`config.mk`:
```
export PLATFORM = ihp-sg13g2
export DESIGN_NAME = gpu_regb_arb
export DESIGN_NICKNAME = d
export VERILOG_FILES = /design/src/rtl/gpu_regb_arb.sv
export SDC_FILE = /design/constraint.sdc
export NUM_CORES = 1
export LEC_CHECK = 0
export BUFFER_PORTS_ARGS = -buffer_cell sg13g2_buf_2
export CORE_MARGIN = 20
export CORE_UTILIZATION = 54
export DETAILED_ROUTE_END_ITERATION = 16
export PLACE_DENSITY = 0.81
export SYNTH_ARGS = -nofsm -noshare
export SYNTH_HDL_FRONTEND = slang
export SYNTH_SLANG_ARGS = --single-unit
```
`constraint.sdc`:
```
create_clock -name sys_clk -period 4.2 [get_ports sys_clk]
set_clock_uncertainty 0.2 [all_clocks]
set_input_delay 1.26 -clock sys_clk [delete_from_list [all_inputs] [get_ports sys_clk]]
set_output_delay 1.26 -clock sys_clk [all_outputs]
set_load 0.02 [all_outputs]
```
`src/rtl/gpu_regb_arb.sv`:
```
// gpu_regb_arb: port-B arbiter for the 64x32 GPU register file.
// Multiplexes ALU write-back, queued load write-back and host register
// access onto the single B port. It also tracks a pending-load scoreboard
// that the issue logic uses to stall on registers with outstanding loads.
module gpu_regb_arb #(
    parameter int AW       = 6,
    parameter int DW       = 32,
    parameter int LQ_DEPTH = 2
) (
    input  logic          sys_clk,
    input  logic          rst,
    // ALU write-back, always accepted
    input  logic          alu_we,
    input  logic [AW-1:0] alu_reg,
    input  logic [DW-1:0] alu_data,
    // load return
    input  logic          ld_valid,
    input  logic [AW-1:0] ld_reg,
    input  logic [DW-1:0] ld_data,
    output logic          ld_ready,
    // load issue / scoreboard
    input  logic          ld_issue,
    input  logic [AW-1:0] ld_issue_reg,
    input  logic [AW-1:0] sb_query_reg,
    output logic          sb_busy,
    // host access
    input  logic          host_req,
    input  logic          host_we,
    input  logic [AW-1:0] host_reg,
    input  logic [DW-1:0] host_wdata,
    output logic          host_ack,
    output logic [DW-1:0] host_rdata,
    // register file port B
    output logic          ram_clkb,
    output logic          ram_nweb,
    output logic [AW-1:0] ram_ab,
    output logic [DW-1:0] ram_db,
    input  logic [DW-1:0] ram_qb
);

    localparam int NREG = 1 << AW;
    localparam int PW   = (LQ_DEPTH > 1) ? $clog2(LQ_DEPTH) : 1;
    localparam int CW   = $clog2(LQ_DEPTH + 1);

    typedef enum logic [1:0] {
        G_NONE,
        G_ALU,
        G_LOAD,
        G_HOST
    } grant_t;

    typedef enum logic [1:0] {
        H_IDLE,
        H_RDLAT,
        H_ACK
    } hstate_t;

    // ------------------------------------------------------------------
    // Load write-back queue
    // ------------------------------------------------------------------
    logic [AW-1:0] r_lq_reg  [LQ_DEPTH];
    logic [DW-1:0] r_lq_data [LQ_DEPTH];
    logic [PW-1:0] r_wr_ptr;
    logic [PW-1:0] r_rd_ptr;
    logic [CW-1:0] r_count;

    logic [PW-1:0] w_wr_ptr_next;
    logic [PW-1:0] w_rd_ptr_next;
    logic          w_lq_nempty;
    logic          w_push;
    logic          w_pop;
    logic [AW-1:0] w_head_reg;
    logic [DW-1:0] w_head_data;

    // ------------------------------------------------------------------
    // Host side and grant
    // ------------------------------------------------------------------
    hstate_t       r_hstate;
    logic          r_host_ack;
    logic [DW-1:0] r_host_rdata;
    logic [1:0]    r_host_age;
    logic          w_host_elig;
    grant_t        w_grant;

    // ------------------------------------------------------------------
    // Scoreboard
    // ------------------------------------------------------------------
    logic [NREG-1:0] r_pending;
    logic [NREG-1:0] w_set_mask;
    logic [NREG-1:0] w_clr_mask;

    // Full queue refuses new loads even if the head drains this cycle; this
    // keeps ld_ready a pure function of registered state.
    assign ld_ready    = (r_count != CW'(LQ_DEPTH));
    assign w_lq_nempty = (r_count != '0);
    assign w_push      = ld_valid & ld_ready;
    assign w_pop       = (w_grant == G_LOAD);
    assign w_head_reg  = r_lq_reg[r_rd_ptr];
    assign w_head_data = r_lq_data[r_rd_ptr];

    assign w_wr_ptr_next = (r_wr_ptr == PW'(LQ_DEPTH - 1)) ? '0 : r_wr_ptr + PW'(1);
    assign w_rd_ptr_next = (r_rd_ptr == PW'(LQ_DEPTH - 1)) ? '0 : r_rd_ptr + PW'(1);

    assign w_host_elig = host_req & (r_hstate == H_IDLE);

    // Fixed-priority grant; the starved host jumps ahead of the load queue.
    // Reset also suppresses every grant so the port is quiet while rst is high.
    always_comb begin
        w_grant = G_NONE;
        if (!rst) begin
            if (alu_we)
                w_grant = G_ALU;
            else if (w_host_elig && (r_host_age == 2'd3))
                w_grant = G_HOST;
            else if (w_lq_nempty)
                w_grant = G_LOAD;
            else if (w_host_elig)
                w_grant = G_HOST;
        end
    end

    // Drive port B from whichever requester won this cycle.
    always_comb begin
        ram_clkb = 1'b0;
        ram_nweb = 1'b1;
        ram_ab   = '0;
        ram_db   = '0;
        case (w_grant)
            G_ALU: begin
                ram_clkb = 1'b1;
                ram_nweb = 1'b0;
                ram_ab   = alu_reg;
                ram_db   = alu_data;
            end
            G_LOAD: begin
                ram_clkb = 1'b1;
                ram_nweb = 1'b0;
                ram_ab   = w_head_reg;
                ram_db   = w_head_data;
            end
            G_HOST: begin
                ram_clkb = 1'b1;
                ram_nweb = ~host_we;
                ram_ab   = host_reg;
                ram_db   = host_we ? host_wdata : '0;
            end
            default: ;
        endcase
    end

    // Queue payload storage; no reset needed, validity lives in r_count.
    always_ff @(posedge sys_clk) begin
        if (w_push) begin
            r_lq_reg[r_wr_ptr]  <= ld_reg;
            r_lq_data[r_wr_ptr] <= ld_data;
        end
    end

    // Queue pointers and occupancy; reset discards any queued loads.
    always_ff @(posedge sys_clk or posedge rst) begin
        if (rst) begin
            r_wr_ptr <= '0;
            r_rd_ptr <= '0;
            r_count  <= '0;
        end else begin
            if (w_push)
                r_wr_ptr <= w_wr_ptr_next;
            if (w_pop)
                r_rd_ptr <= w_rd_ptr_next;
            case ({w_push, w_pop})
                2'b10:   r_count <= r_count + CW'(1);
                2'b01:   r_count <= r_count - CW'(1);
                default: ;
            endcase
        end
    end

    // One-hot set/clear masks per register for the scoreboard update.
    generate
        for (genvar gi = 0; gi < NREG; gi++) begin : g_sb_mask
            assign w_set_mask[gi] = ld_issue & (ld_issue_reg == AW'(gi));
            assign w_clr_mask[gi] = w_pop & (w_head_reg == AW'(gi));
        end
    endgenerate

    // Pending-load vector; a same-cycle issue beats the clearing write-back.
    always_ff @(posedge sys_clk or posedge rst) begin
        if (rst)
            r_pending <= '0;
        else
            r_pending <= (r_pending & ~w_clr_mask) | w_set_mask;
    end

    assign sb_busy = r_pending[sb_query_reg];

    // Host transaction FSM with registered ack and read data.
    always_ff @(posedge sys_clk or posedge rst) begin
        if (rst) begin
            r_hstate     <= H_IDLE;
            r_host_ack   <= 1'b0;
            r_host_rdata <= '0;
        end else begin
            r_host_ack <= 1'b0;
            case (r_hstate)
                H_IDLE: begin
                    if (w_grant == G_HOST) begin
                        if (host_we) begin
                            r_hstate   <= H_ACK;
                            r_host_ack <= 1'b1;
                        end else begin
                            r_hstate <= H_RDLAT;
                        end
                    end
                end
                H_RDLAT: begin
                    // RAM read data is valid the cycle after the read grant.
                    r_host_rdata <= ram_qb;
                    r_hstate     <= H_ACK;
                    r_host_ack   <= 1'b1;
                end
                H_ACK: begin
                    r_hstate <= H_IDLE;
                end
                default: begin
                    r_hstate <= H_IDLE;
                end
            endcase
        end
    end

    // Starvation counter: only losses to the load queue age the host.
    always_ff @(posedge sys_clk or posedge rst) begin
        if (rst)
            r_host_age <= 2'd0;
        else if (!host_req || (w_grant == G_HOST))
            r_host_age <= 2'd0;
        else if (w_host_elig && (w_grant == G_LOAD) && (r_host_age != 2'd3))
            r_host_age <= r_host_age + 2'd1;
    end

    assign host_ack   = r_host_ack;
    assign host_rdata = r_host_rdata;

endmodule

```
==> out/results.tsv, run 1 <==
stage	metric	value	unit
outcome	outcome	complete, but fails checks	
outcome	violations	fanout limit	
setup_path	crit_path_max_fanout	7	
synth	synth_area_leaders	dfrbpq_1 54%, mux2_1 16%, o21ai_1 9.1%, mux4_1 2.8%, a22oi_1 2.8%	
placed_design	dpl_worst_slack	0.4118	ns
clocking	cts_tree	done	
clocking	ctsHtreeMaxLevel	5	
setup_path	crit_path_end_kind	output pin	
power_and_ir_drop	p_sw	1.729	mW
floorplanning	die_x	213.8	µm
clocking	numCtsBuffers	49	
floorplanning	ioPinCount	240	
cells_and_area	diodes	0	
synth	synth.distinct_cells	34	
sta	rsz0062_at_grt	false	
sta	final_hold_viol_count	0	
floorplanning	start_util	0.5535	
setup_path	cpMaxStageDelayCell	mux2_1	
synth	synthesis.area	16310	µm²
global_routing	grt_overflow_total	0	
power_and_ir_drop	pwr-share-comb	0.252	
global_routing	track_usage	0.1066	
setup_path	required	2.74	ns
synth	ys_ff_latch	181	
clocking	cts_hold_buf	0	
power_and_ir_drop	swShare	0.2425	
clocking	path_clk_slew	0.03	ns
setup_path	reg2reg_from	r_rd_ptr	
sta	setup_tns	0	ns
sta	drv_slew	0	
synth	synthFlopType	dfrbpq_1	
setup_path	cp.depth	7	
cells_and_area	final_nets	1347	
setup_path	crit_family	buffers and inverters	
setup_path	cp.arrival	2.34	ns
clocking	clock_latency	0.37	ns
power_and_ir_drop	ir_worst_vdd	4533	µV
placed_design	io_buffers	239	
clocking	cts-resized-gates	0	
power_and_ir_drop	internal_power	5.401	mW
placed_design	dpl_cell_area	18950	µm²
synth	synth_top_area_frac	0.5436	
flow_run	drv_cap	0	
setup_path	rr_worst_depth	6	
setup_path	cp_cell_sequence	buf_2 -> buf_2 -> buf_1 -> mux2_1 -> a221oi_1 -> a221oi_1 -> buf_2	
synth	synthTopCellsByCount	181 x dfrbpq_1, 164 x o21ai_1, 148 x mux2_1	
placed_design	place_congestion	0.6136	
route	drc	0	
floorplanning	rows	45	
sta	drv_fanout	1	
setup_path	cp_common_cell	buf_2	
synth	seq_area_frac_synth	0.5436	
route	wire_per_inst	30.84	µm
route	vias_per_cell	6.057	
clocking	cts_setup_buffers	0	
global_routing	grt_max_degree	17	
setup_path	r2r_setup_slack	2.17	ns
global_routing	grt_first_pass_wirelength	55070	µm
power_and_ir_drop	leakage	726.3	nW
route	ant_nets	0	
cells_and_area	synthToLayoutAreaGrowth	25.74	%
floorplanning	die_area	45710	µm²
global_routing	grt_pass1_vias	7627	
synth	syn_inst	795	
synth	yosysMostFrequentCell	dfrbpq_1	
route	routed_wl	36740	µm
sta	final.period_utilization	0.9037	
power_and_ir_drop	seqPwrFrac	0.512	
sta	period_minus_slack	3.796	ns
cells_and_area	drive_gt1_frac	0.2552	
sta	tightest_slew	0.4330	ns
setup_path	path_class	in -> out	
setup_path	critPathMaxStageDelay	0.20	ns
worst_hold_path	holdCritStartpoint	r_pending[42]	
floorplanning	taps	0	
floorplanning	core_area	29470	µm²
power_and_ir_drop	powerDensity	347.7	nW/µm²
route	vias	7214	
route	drtPass1Iterations	4	
clocking	cts_sinks	181	
worst_hold_path	hold_class	reg -> reg	
placed_design	dp_hpwl	28960	µm
floorplanning	die_h	213.8	µm
worst_hold_path	holdPathStages	2	
synth	yosys_warnings	1	
synth	syn_area_per_cell	20.52	µm²
sta	fmax	263.5	MHz
cells_and_area	final_cell_area	20510	µm²
setup_path	crit_path_start_kind	input port	
clocking	clk_path_buf_depth	3	
worst_hold_path	holdPathEnd	r_pending[42]	
setup_path	cp_num_buf_inv	4	
sta	max_slew_margin	0.8273	
synth	yosysTopAreaCell	dfrbpq_1	
clocking	clock-root-buffer	buf_8	
sta	final.setup.worst_slack	0.4043	ns
sta	setup_viol	0	
route	drt_iter0_markers	344	
setup_path	rr_endpoint	r_pending[3]	
global_routing	antenna_found_initial	0	
power_and_ir_drop	power.share.clock	0.236	
## worst reg2reg max path: cells and delay by family, from the launching register on
family,cells,stage delay (ns)
mux,1,0.30
buf+inv,1,0.29
simple gates,2,0.54
compound gates,2,0.28
flops,1,0.30
## per-stage QoR
step           total power [mW]    util  hold slack (ns)  std cells
2_1_floorplan             4.898       -          0.06793        870
3_3_place_gp              5.375  0.6428          0.07967       1131
3_5_place_dp              5.439  0.6428          0.08581       1131
4_1_cts                   7.137  0.6959          0.09423       1191
5_1_grt                   7.404  0.6959           0.1092       1191
6_report                  7.131  0.6959          0.09900       1191
## cells by family after synthesis
kind of cell | Yosys count | share of synthesized area
compound gates | 215 | 0.1258
mux | 162 | 0.1951
simple gates | 129 | 0.07252
other cells | 1 | 0.0004449
xor+xnor | 5 | 0.004449
flops | 181 | 0.5436
buf+inv | 102 | 0.05806
## power groups by stage
| stage | clock network, mW | registers (mW) | logic (mW) |
|---|---|---|---|
| after floorplan | 0 | 3.63 | 1.27 |
| after global placement | 0 | 3.64 | 1.73 |
| after detailed placement | 0 | 3.67 | 1.77 |
| after CTS | 1.69 | 3.65 | 1.79 |
| after global routing | 1.76 | 3.70 | 1.94 |
| final | 1.68 | 3.65 | 1.80 |
## final cells by class
class	instances	area, µm²
Timing Repair Buffer	326	2836
Clock buffer	49	1504
Multi-Input combinational cell	511	6492
Sequential cell	181	8867
Clock inverter	11	59.88
Fill cell	1294	8963
Inverter	37	201.4
Tie cell	76	551.6
## per-layer routing
| layer | global-route usage | routed length [µm] |
|---|---|---|
| Metal2 | 0.2593 | 18680 |
| Metal3 | 0.1760 | 17190 |
| Metal4 | 0 | 852 |
| Metal5 | 0 | 14 |
## worst max path at each step
stage | from | endpoint
finish | sb_query_reg[0] | sb_busy
global route | sb_query_reg[0] | sb_busy
detailed placement | alu_we | ram_ab[0]
global placement | alu_we | ram_ab[0]
CTS | alu_we | ram_ab[0]
floorplan | sb_query_reg[0] | sb_busy
## layout by cell type (no fill, tap or decap), types with 18 or more instances in the layout
master and n:
o21ai_1 164, nand4_1 20, buf_1 83, a22oi_1 42, nor2b_1 18, dfrbpq_1 181
buf_2 241, nand2_1 30, tiehi 76, inv_1 48, mux2_1 148, buf_8 35
Power figures use the tool's default switching activity.
==> run 2: changes to the inputs <==
MAX_ROUTING_LAYER = Metal4   (was not set)
==> out/results.tsv, run 2 (same netlist as run 1, synthesis figures left out) <==
stage	metric	value	unit	change
clocking	cts_sinks	181		unchanged
floorplanning	die_area	45710	µm²	unchanged
clocking	ctsHtreeMaxLevel	5		unchanged
setup_path	crit_family	buffers and inverters		
floorplanning	die_x	213.8	µm	unchanged
setup_path	cp_cell_sequence	buf_2 -> buf_2 -> buf_1 -> mux2_1 -> a221oi_1 -> a221oi_1 -> buf_2		
global_routing	grt_first_pass_wirelength	55270	µm	+0.37%
outcome	violations	fanout limit		
power_and_ir_drop	internal_power	5.401	mW	about the same
sta	final_hold_viol_count	0		unchanged
route	drt_iter0_markers	316		-8.1%
power_and_ir_drop	powerDensity	347.6	nW/µm²	about the same
route	drc	0		unchanged
floorplanning	ioPinCount	240		unchanged
cells_and_area	n_fill_cell	1294		unchanged
cells_and_area	final_nets	1347		unchanged
placed_design	dp_hpwl	28960	µm	unchanged
power_and_ir_drop	leakage	726.3	nW	unchanged
clocking	cts_hold_buf	0		unchanged
clocking	numCtsBuffers	49		unchanged
placed_design	io_buffers	239		unchanged
cells_and_area	synthToLayoutAreaGrowth	25.74	%	unchanged
setup_path	required	2.74	ns	about the same
cells_and_area	drive_gt1_frac	0.2552		unchanged
sta	rsz0062_at_grt	false		
sta	drv_fanout	1		unchanged
route	ant_nets	0		unchanged
global_routing	track_usage	0.1480		+0.04140
cells_and_area	diodes	0		unchanged
route	wire_per_inst	30.89	µm	+0.16%
global_routing	grt_max_degree	17		unchanged
global_routing	antenna_found_initial	0		unchanged
power_and_ir_drop	finalPower	7.129	mW	about the same
sta	max_slew_margin	0.8307		+0.003392
setup_path	crit_path_max_fanout	7		unchanged
clocking	clock-root-buffer	buf_8		
global_routing	grt_pass1_vias	7681		+0.71%
outcome	outcome	complete, but fails checks		
clocking	clk_path_buf_depth	3		unchanged
route	metal4_length	929	µm	+9.0%
power_and_ir_drop	swShare	0.2423		about the same
power_and_ir_drop	p_sw	1.727	mW	-0.11%
power_and_ir_drop	seqPwrFrac	0.512		about the same
setup_path	cpMaxStageDelayCell	mux2_1		
route	vias_per_cell	6.065		+0.12%
placed_design	place_congestion	0.7719		+26%
sta	tightest_slew	0.4245	ns	-0.008505 ns
sta	fmax	263.1	MHz	-0.13%
sta	drv_slew	0		unchanged
setup_path	crit_path_start_kind	input port		
clocking	path_clk_slew	0.03	ns	about the same
route	wl_metal2	18680	µm	about the same
floorplanning	start_util	0.5535		unchanged
clocking	cts_tree	done		
sta	setup_viol	0		unchanged
sta	period_minus_slack	3.800	ns	+0.004768 ns
sta	final.period_utilization	0.9049		+0.001135
cells_and_area	layout_common_cells	241 x buf_2, 181 x dfrbpq_1, 164 x o21ai_1, 148 x mux2_1, 83 x buf_1		
flow_run	drv_cap	0		unchanged
floorplanning	rows	45		unchanged
floorplanning	die_h	213.8	µm	unchanged
floorplanning	core_area	29470	µm²	unchanged
floorplanning	taps	0		unchanged
power_and_ir_drop	power.share.clock	0.236		about the same
route	metal3_length	17180	µm	about the same
route	drtPass1Iterations	4		unchanged
setup_path	cp.arrival	2.34	ns	about the same
power_and_ir_drop	pwr-share-comb	0.252		about the same
clocking	cts-resized-gates	0		unchanged
power_and_ir_drop	ir_worst_vdd	4540	µV	+0.17%
setup_path	cp.depth	7		unchanged
cells_and_area	layout_commonest_cell	buf_2		
setup_path	critPathMaxStageDelay	0.20	ns	about the same
setup_path	path_class	in -> out		
setup_path	cp_common_cell	buf_2		
global_routing	grt_overflow_total	0		unchanged
route	vias	7223		+0.12%
route	routed_wl	36790	µm	+0.16%
setup_path	rr_worst_depth	6		unchanged
worst_hold_path	holdPathStages	1		-1
setup_path	cp_num_buf_inv	4		unchanged
setup_path	crit_path_end_kind	output pin		
sta	setup_tns	0	ns	unchanged
clocking	clock_latency	0.37	ns	about the same
clocking	cts_setup_buffers	0		unchanged
worst_hold_path	hold_class	reg -> reg		
-- run 2: cell counts in the layout (fill, tap and decap cells not counted) --
Identical to the previous run, type by type.
-- run 2: final timing paths --
kind / from / to / slack (ns)
min in group asynchronous: rst / r_pending[44] / 1.10
max in group asynchronous: rst / r_pending[3] / 1.94
min: r_wr_ptr / r_wr_ptr / 0.09
max reg2reg: r_rd_ptr / r_pending[54] / 2.19
max: sb_query_reg[0] / sb_busy / 0.40
min reg2reg: r_wr_ptr / r_wr_ptr / 0.09
-- run 2: metal layers --
layer / part of all wire / GRT usage / vias to the layer above
Metal5: 0 / - / -
Metal4: 0.025 / 0 / 0
Metal3: 0.47 / 0.1758 / 188
Metal2: 0.51 / 0.2602 / 3309
Metal1: - / - / 3726
-- run 2: metrics by stage --
step | instance area (µm²) | cells | util | hold WS [ns] | worst slack, ns
3_3_place_gp | 18950 | 1131 | 0.6428 | 0.07967 | 0.4215
4_1_cts | 20510 | 1191 | 0.6959 | 0.09423 | 0.4027
6_report | 20510 | 1191 | 0.6959 | 0.09215 | 0.3995
3_5_place_dp | 18950 | 1131 | 0.6428 | 0.08581 | 0.4118
5_1_grt | 20510 | 1191 | 0.6959 | 0.1092 | 0.3076
2_1_floorplan | 16860 | 870 | - | 0.06793 | 0.6054
-- run 2: area by class of cell --
type | count | area (µm²) | area share
multi-input cells | 511 | 6492 | 0.3165
tie cells | 76 | 551.6 | 0.02689
inverters | 37 | 201.4 | 0.009819
clock inverters | 11 | 59.88 | 0.002919
repair buffers | 326 | 2836 | 0.1383
flip-flops and latches | 181 | 8867 | 0.4323
clock buffers | 49 | 1504 | 0.07333
-- run 2: power by group through the flow --
stage | Sequential (mW) | Combinational [mW] | Clock [mW]
detailed placement | 3.67 | 1.77 | 0
finish | 3.65 | 1.80 | 1.68
global placement | 3.64 | 1.73 | 0
CTS | 3.65 | 1.79 | 1.69
floorplan | 3.63 | 1.27 | 0
global route | 3.70 | 1.94 | 1.77
==> run 3: changes to the inputs <==
CORE_UTILIZATION = 55   (was 54)
CTS_BUF_LIST = sg13g2_buf_4   (was not set)
PLACE_DENSITY = 0.82   (was 0.81)
==> out/results.tsv, run 3 (same netlist as run 1, synthesis figures left out) <==
stage	metric	value	unit	change
route	wire_per_inst	30.03	µm	-2.8%
global_routing	grt_overflow_total	0		unchanged
floorplanning	die_area	45040	µm²	-1.5%
clocking	cts_hold_buf	0		unchanged
placed_design	io_buffers	239		unchanged
route	drt_iter0_markers	406		+28%
flow_run	drv_cap	0		unchanged
clocking	clock_latency	0.39	ns	+0.02 ns
floorplanning	ioPinCount	240		unchanged
cells_and_area	layout_common_cells	244 x buf_2, 181 x dfrbpq_1, 164 x o21ai_1, 148 x mux2_1, 83 x buf_1		
sta	drv_slew	0		unchanged
setup_path	cp_common_cell	buf_2		
sta	rsz0062_at_grt	false		
setup_path	crit_family	buffers and inverters		
power_and_ir_drop	leakage	685.8	nW	-5.6%
route	metal3_length	16960	µm	-1.3%
sta	max_slew_margin	0.8199		-0.01081
setup_path	rr_worst_depth	7		+1
route	metal4_length	1495	µm	+61%
placed_design	dp_hpwl	29110	µm	+0.52%
setup_path	crit_path_start_kind	input port		
floorplanning	die_h	212.2	µm	-0.74%
global_routing	track_usage	0.1458		-0.002197
setup_path	r2r_setup_slack	2.10	ns	-0.09 ns
route	vias	7212		-0.15%
setup_path	critPathMaxStageDelay	0.23	ns	+0.03 ns
route	drtPass1Iterations	4		unchanged
clocking	cts_tree	done		
power_and_ir_drop	ir_worst_vdd	4902	µV	+8.0%
outcome	outcome	complete, but fails checks		
cells_and_area	fin_cells	1193		+0.17%
placed_design	placedCellCount	1133		+0.18%
setup_path	cp_cell_sequence	buf_2 -> nor3_1 -> and2_1 -> buf_4 -> buf_1 -> a22oi_1 -> o21ai_1 -> buf_2		
worst_hold_path	holdCritStartpoint	r_pending[26]		
sta	fmax	262.1	MHz	-0.40%
global_routing	grt_pass1_vias	7598		-1.1%
cells_and_area	synthToLayoutAreaGrowth	20.84	%	
clocking	numCtsBuffers	49		unchanged
sta	period_minus_slack	3.816	ns	+0.01520 ns
setup_path	cpMaxStageDelayCell	and2_1		
setup_path	crit_path_end_kind	output pin		
worst_hold_path	holdPathStages	2		+1
global_routing	antenna_found_initial	0		unchanged
floorplanning	rows	44		-2.2%
cells_and_area	layout_commonest_cell	buf_2		
clocking	clock-root-buffer	buf_4		
cells_and_area	diodes	0		unchanged
sta	setup_tns	0	ns	unchanged
global_routing	grt_first_pass_wirelength	53800	µm	-2.7%
worst_hold_path	holdPathEnd	r_pending[26]		
clocking	cts_sinks	181		unchanged
floorplanning	start_util	0.5708		+0.01732
route	routed_wl	35820	µm	-2.6%
clocking	cts-resized-gates	0		unchanged
sta	final.period_utilization	0.9085		+0.003619
sta	final_hold_viol_count	0		unchanged
placed_design	place_congestion	0.7821		+1.3%
cells_and_area	drive_gt1_frac	0.2565		+0.001249
clocking	ctsHtreeMaxLevel	5		unchanged
route	wl_metal2	17370	µm	-7.0%
worst_hold_path	hold_class	reg -> reg		
setup_path	reg2reg_from	r_rd_ptr		
setup_path	cp.arrival	2.36	ns	+0.02 ns
global_routing	grt_max_degree	17		unchanged
floorplanning	core_area	28580	µm²	-3.0%
floorplanning	die_x	212.2	µm	-0.74%
route	drc	0		unchanged
setup_path	path_class	in -> out		
cells_and_area	n_fill_cell	1309		+1.2%
cells_and_area	final_cell_area	19710	µm²	-3.9%
floorplanning	taps	0		unchanged
sta	drv_fanout	1		unchanged
setup_path	rr_endpoint	r_pending[58]		
route	vias_per_cell	6.045		-0.32%
setup_path	cp_num_buf_inv	4		unchanged
clocking	clk_path_buf_depth	3		unchanged
sta	setup_viol	0		unchanged
sta	tightest_slew	0.4516	ns	+0.02711 ns
power_and_ir_drop	powerDensity	316.8	nW/µm²	-8.9%
cells_and_area	final_nets	1349		+0.15%
placed_design	dpl_cell_area	18940	µm²	about the same
setup_path	crit_path_max_fanout	8		+1
outcome	violations	fanout limit		
clocking	cts_setup_buffers	0		unchanged
route	ant_nets	0		unchanged
setup_path	required	2.74	ns	about the same
clocking	path_clk_slew	0.04	ns	about the same
==> run 3: cell count changes in the layout (fill, tap and decap cells not counted) <==
cell / before / now
buf_2: 241 / 244
buf_16: 16 / 0
buf_8: 35 / 0
buf_4: 0 / 50
==> run 3: worst reg2reg max path: stages (launching register included) <==
cell and delay (ns):
dfrbpq_1 0.30, buf_2 0.20, buf_1 0.21, mux2_1 0.24, nor2b_2 0.19, nand4_1 0.38
o21ai_1 0.19, o21ai_1 0.08
==> run 3: stage by stage <==
| stage | hold WS (ns) | setup WS [ns] | utilization | total power, mW |
|---|---|---|---|---|
| 6_report | 0.09636 | 0.3843 | 0.6898 | 6.245 |
| 5_1_grt | 0.1120 | 0.2646 | 0.6898 | 6.518 |
| 4_1_cts | 0.09747 | 0.3698 | 0.6898 | 6.254 |
| 3_5_place_dp | 0.08579 | 0.3711 | 0.6628 | 5.426 |
| 3_3_place_gp | 0.08038 | 0.4234 | 0.6628 | 5.367 |
| 2_1_floorplan | 0.06793 | 0.6054 | - | 4.898 |
==> run 3: cell type report <==
type / count / area, µm² / area share
tie: 76 / 551.6 / 0.02798
multi-input combinational: 511 / 6492 / 0.3293
clock inverter: 11 / 59.88 / 0.003037
clock buffer: 49 / 711.2 / 0.03608
inverter: 37 / 201.4 / 0.01022
timing repair buffer: 328 / 2830 / 0.1436
sequential: 181 / 8867 / 0.4498
==> run 3: layer usage <==
| layer | track usage | vias up | share of wire |
|---|---|---|---|
| Metal4 | 0.004145 | 0 | 0.042 |
| Metal1 | - | 3727 | - |
| Metal5 | - | - | 0 |
| Metal3 | 0.1766 | 232 | 0.47 |
| Metal2 | 0.2476 | 3253 | 0.48 |
==> run 3: power by group <==
part | total (mW) | internal [mW] | switching (mW)
clock network | 0.833 | 0.434 | 0.398
logic | 1.77 | 0.901 | 0.873
registers | 3.64 | 3.35 | 0.284
total | 6.24 | 4.69 | 1.56
==> run 3: worst max-delay path by stage <==
| stage | startpoint | end | slack [ns] | cells past startpoint |
|---|---|---|---|---|
| 2_1_floorplan | sb_query_reg[0] | sb_busy | 0.61 | 6 |
| 5_1_grt | rst | ram_db[29] | 0.26 | 8 |
| 3_3_place_gp | sb_query_reg[0] | sb_busy | 0.42 | 7 |
| 4_1_cts | sb_query_reg[0] | sb_busy | 0.37 | 9 |
| 6_report | rst | ram_db[3] | 0.38 | 8 |
| 3_5_place_dp | sb_query_reg[0] | sb_busy | 0.37 | 9 |
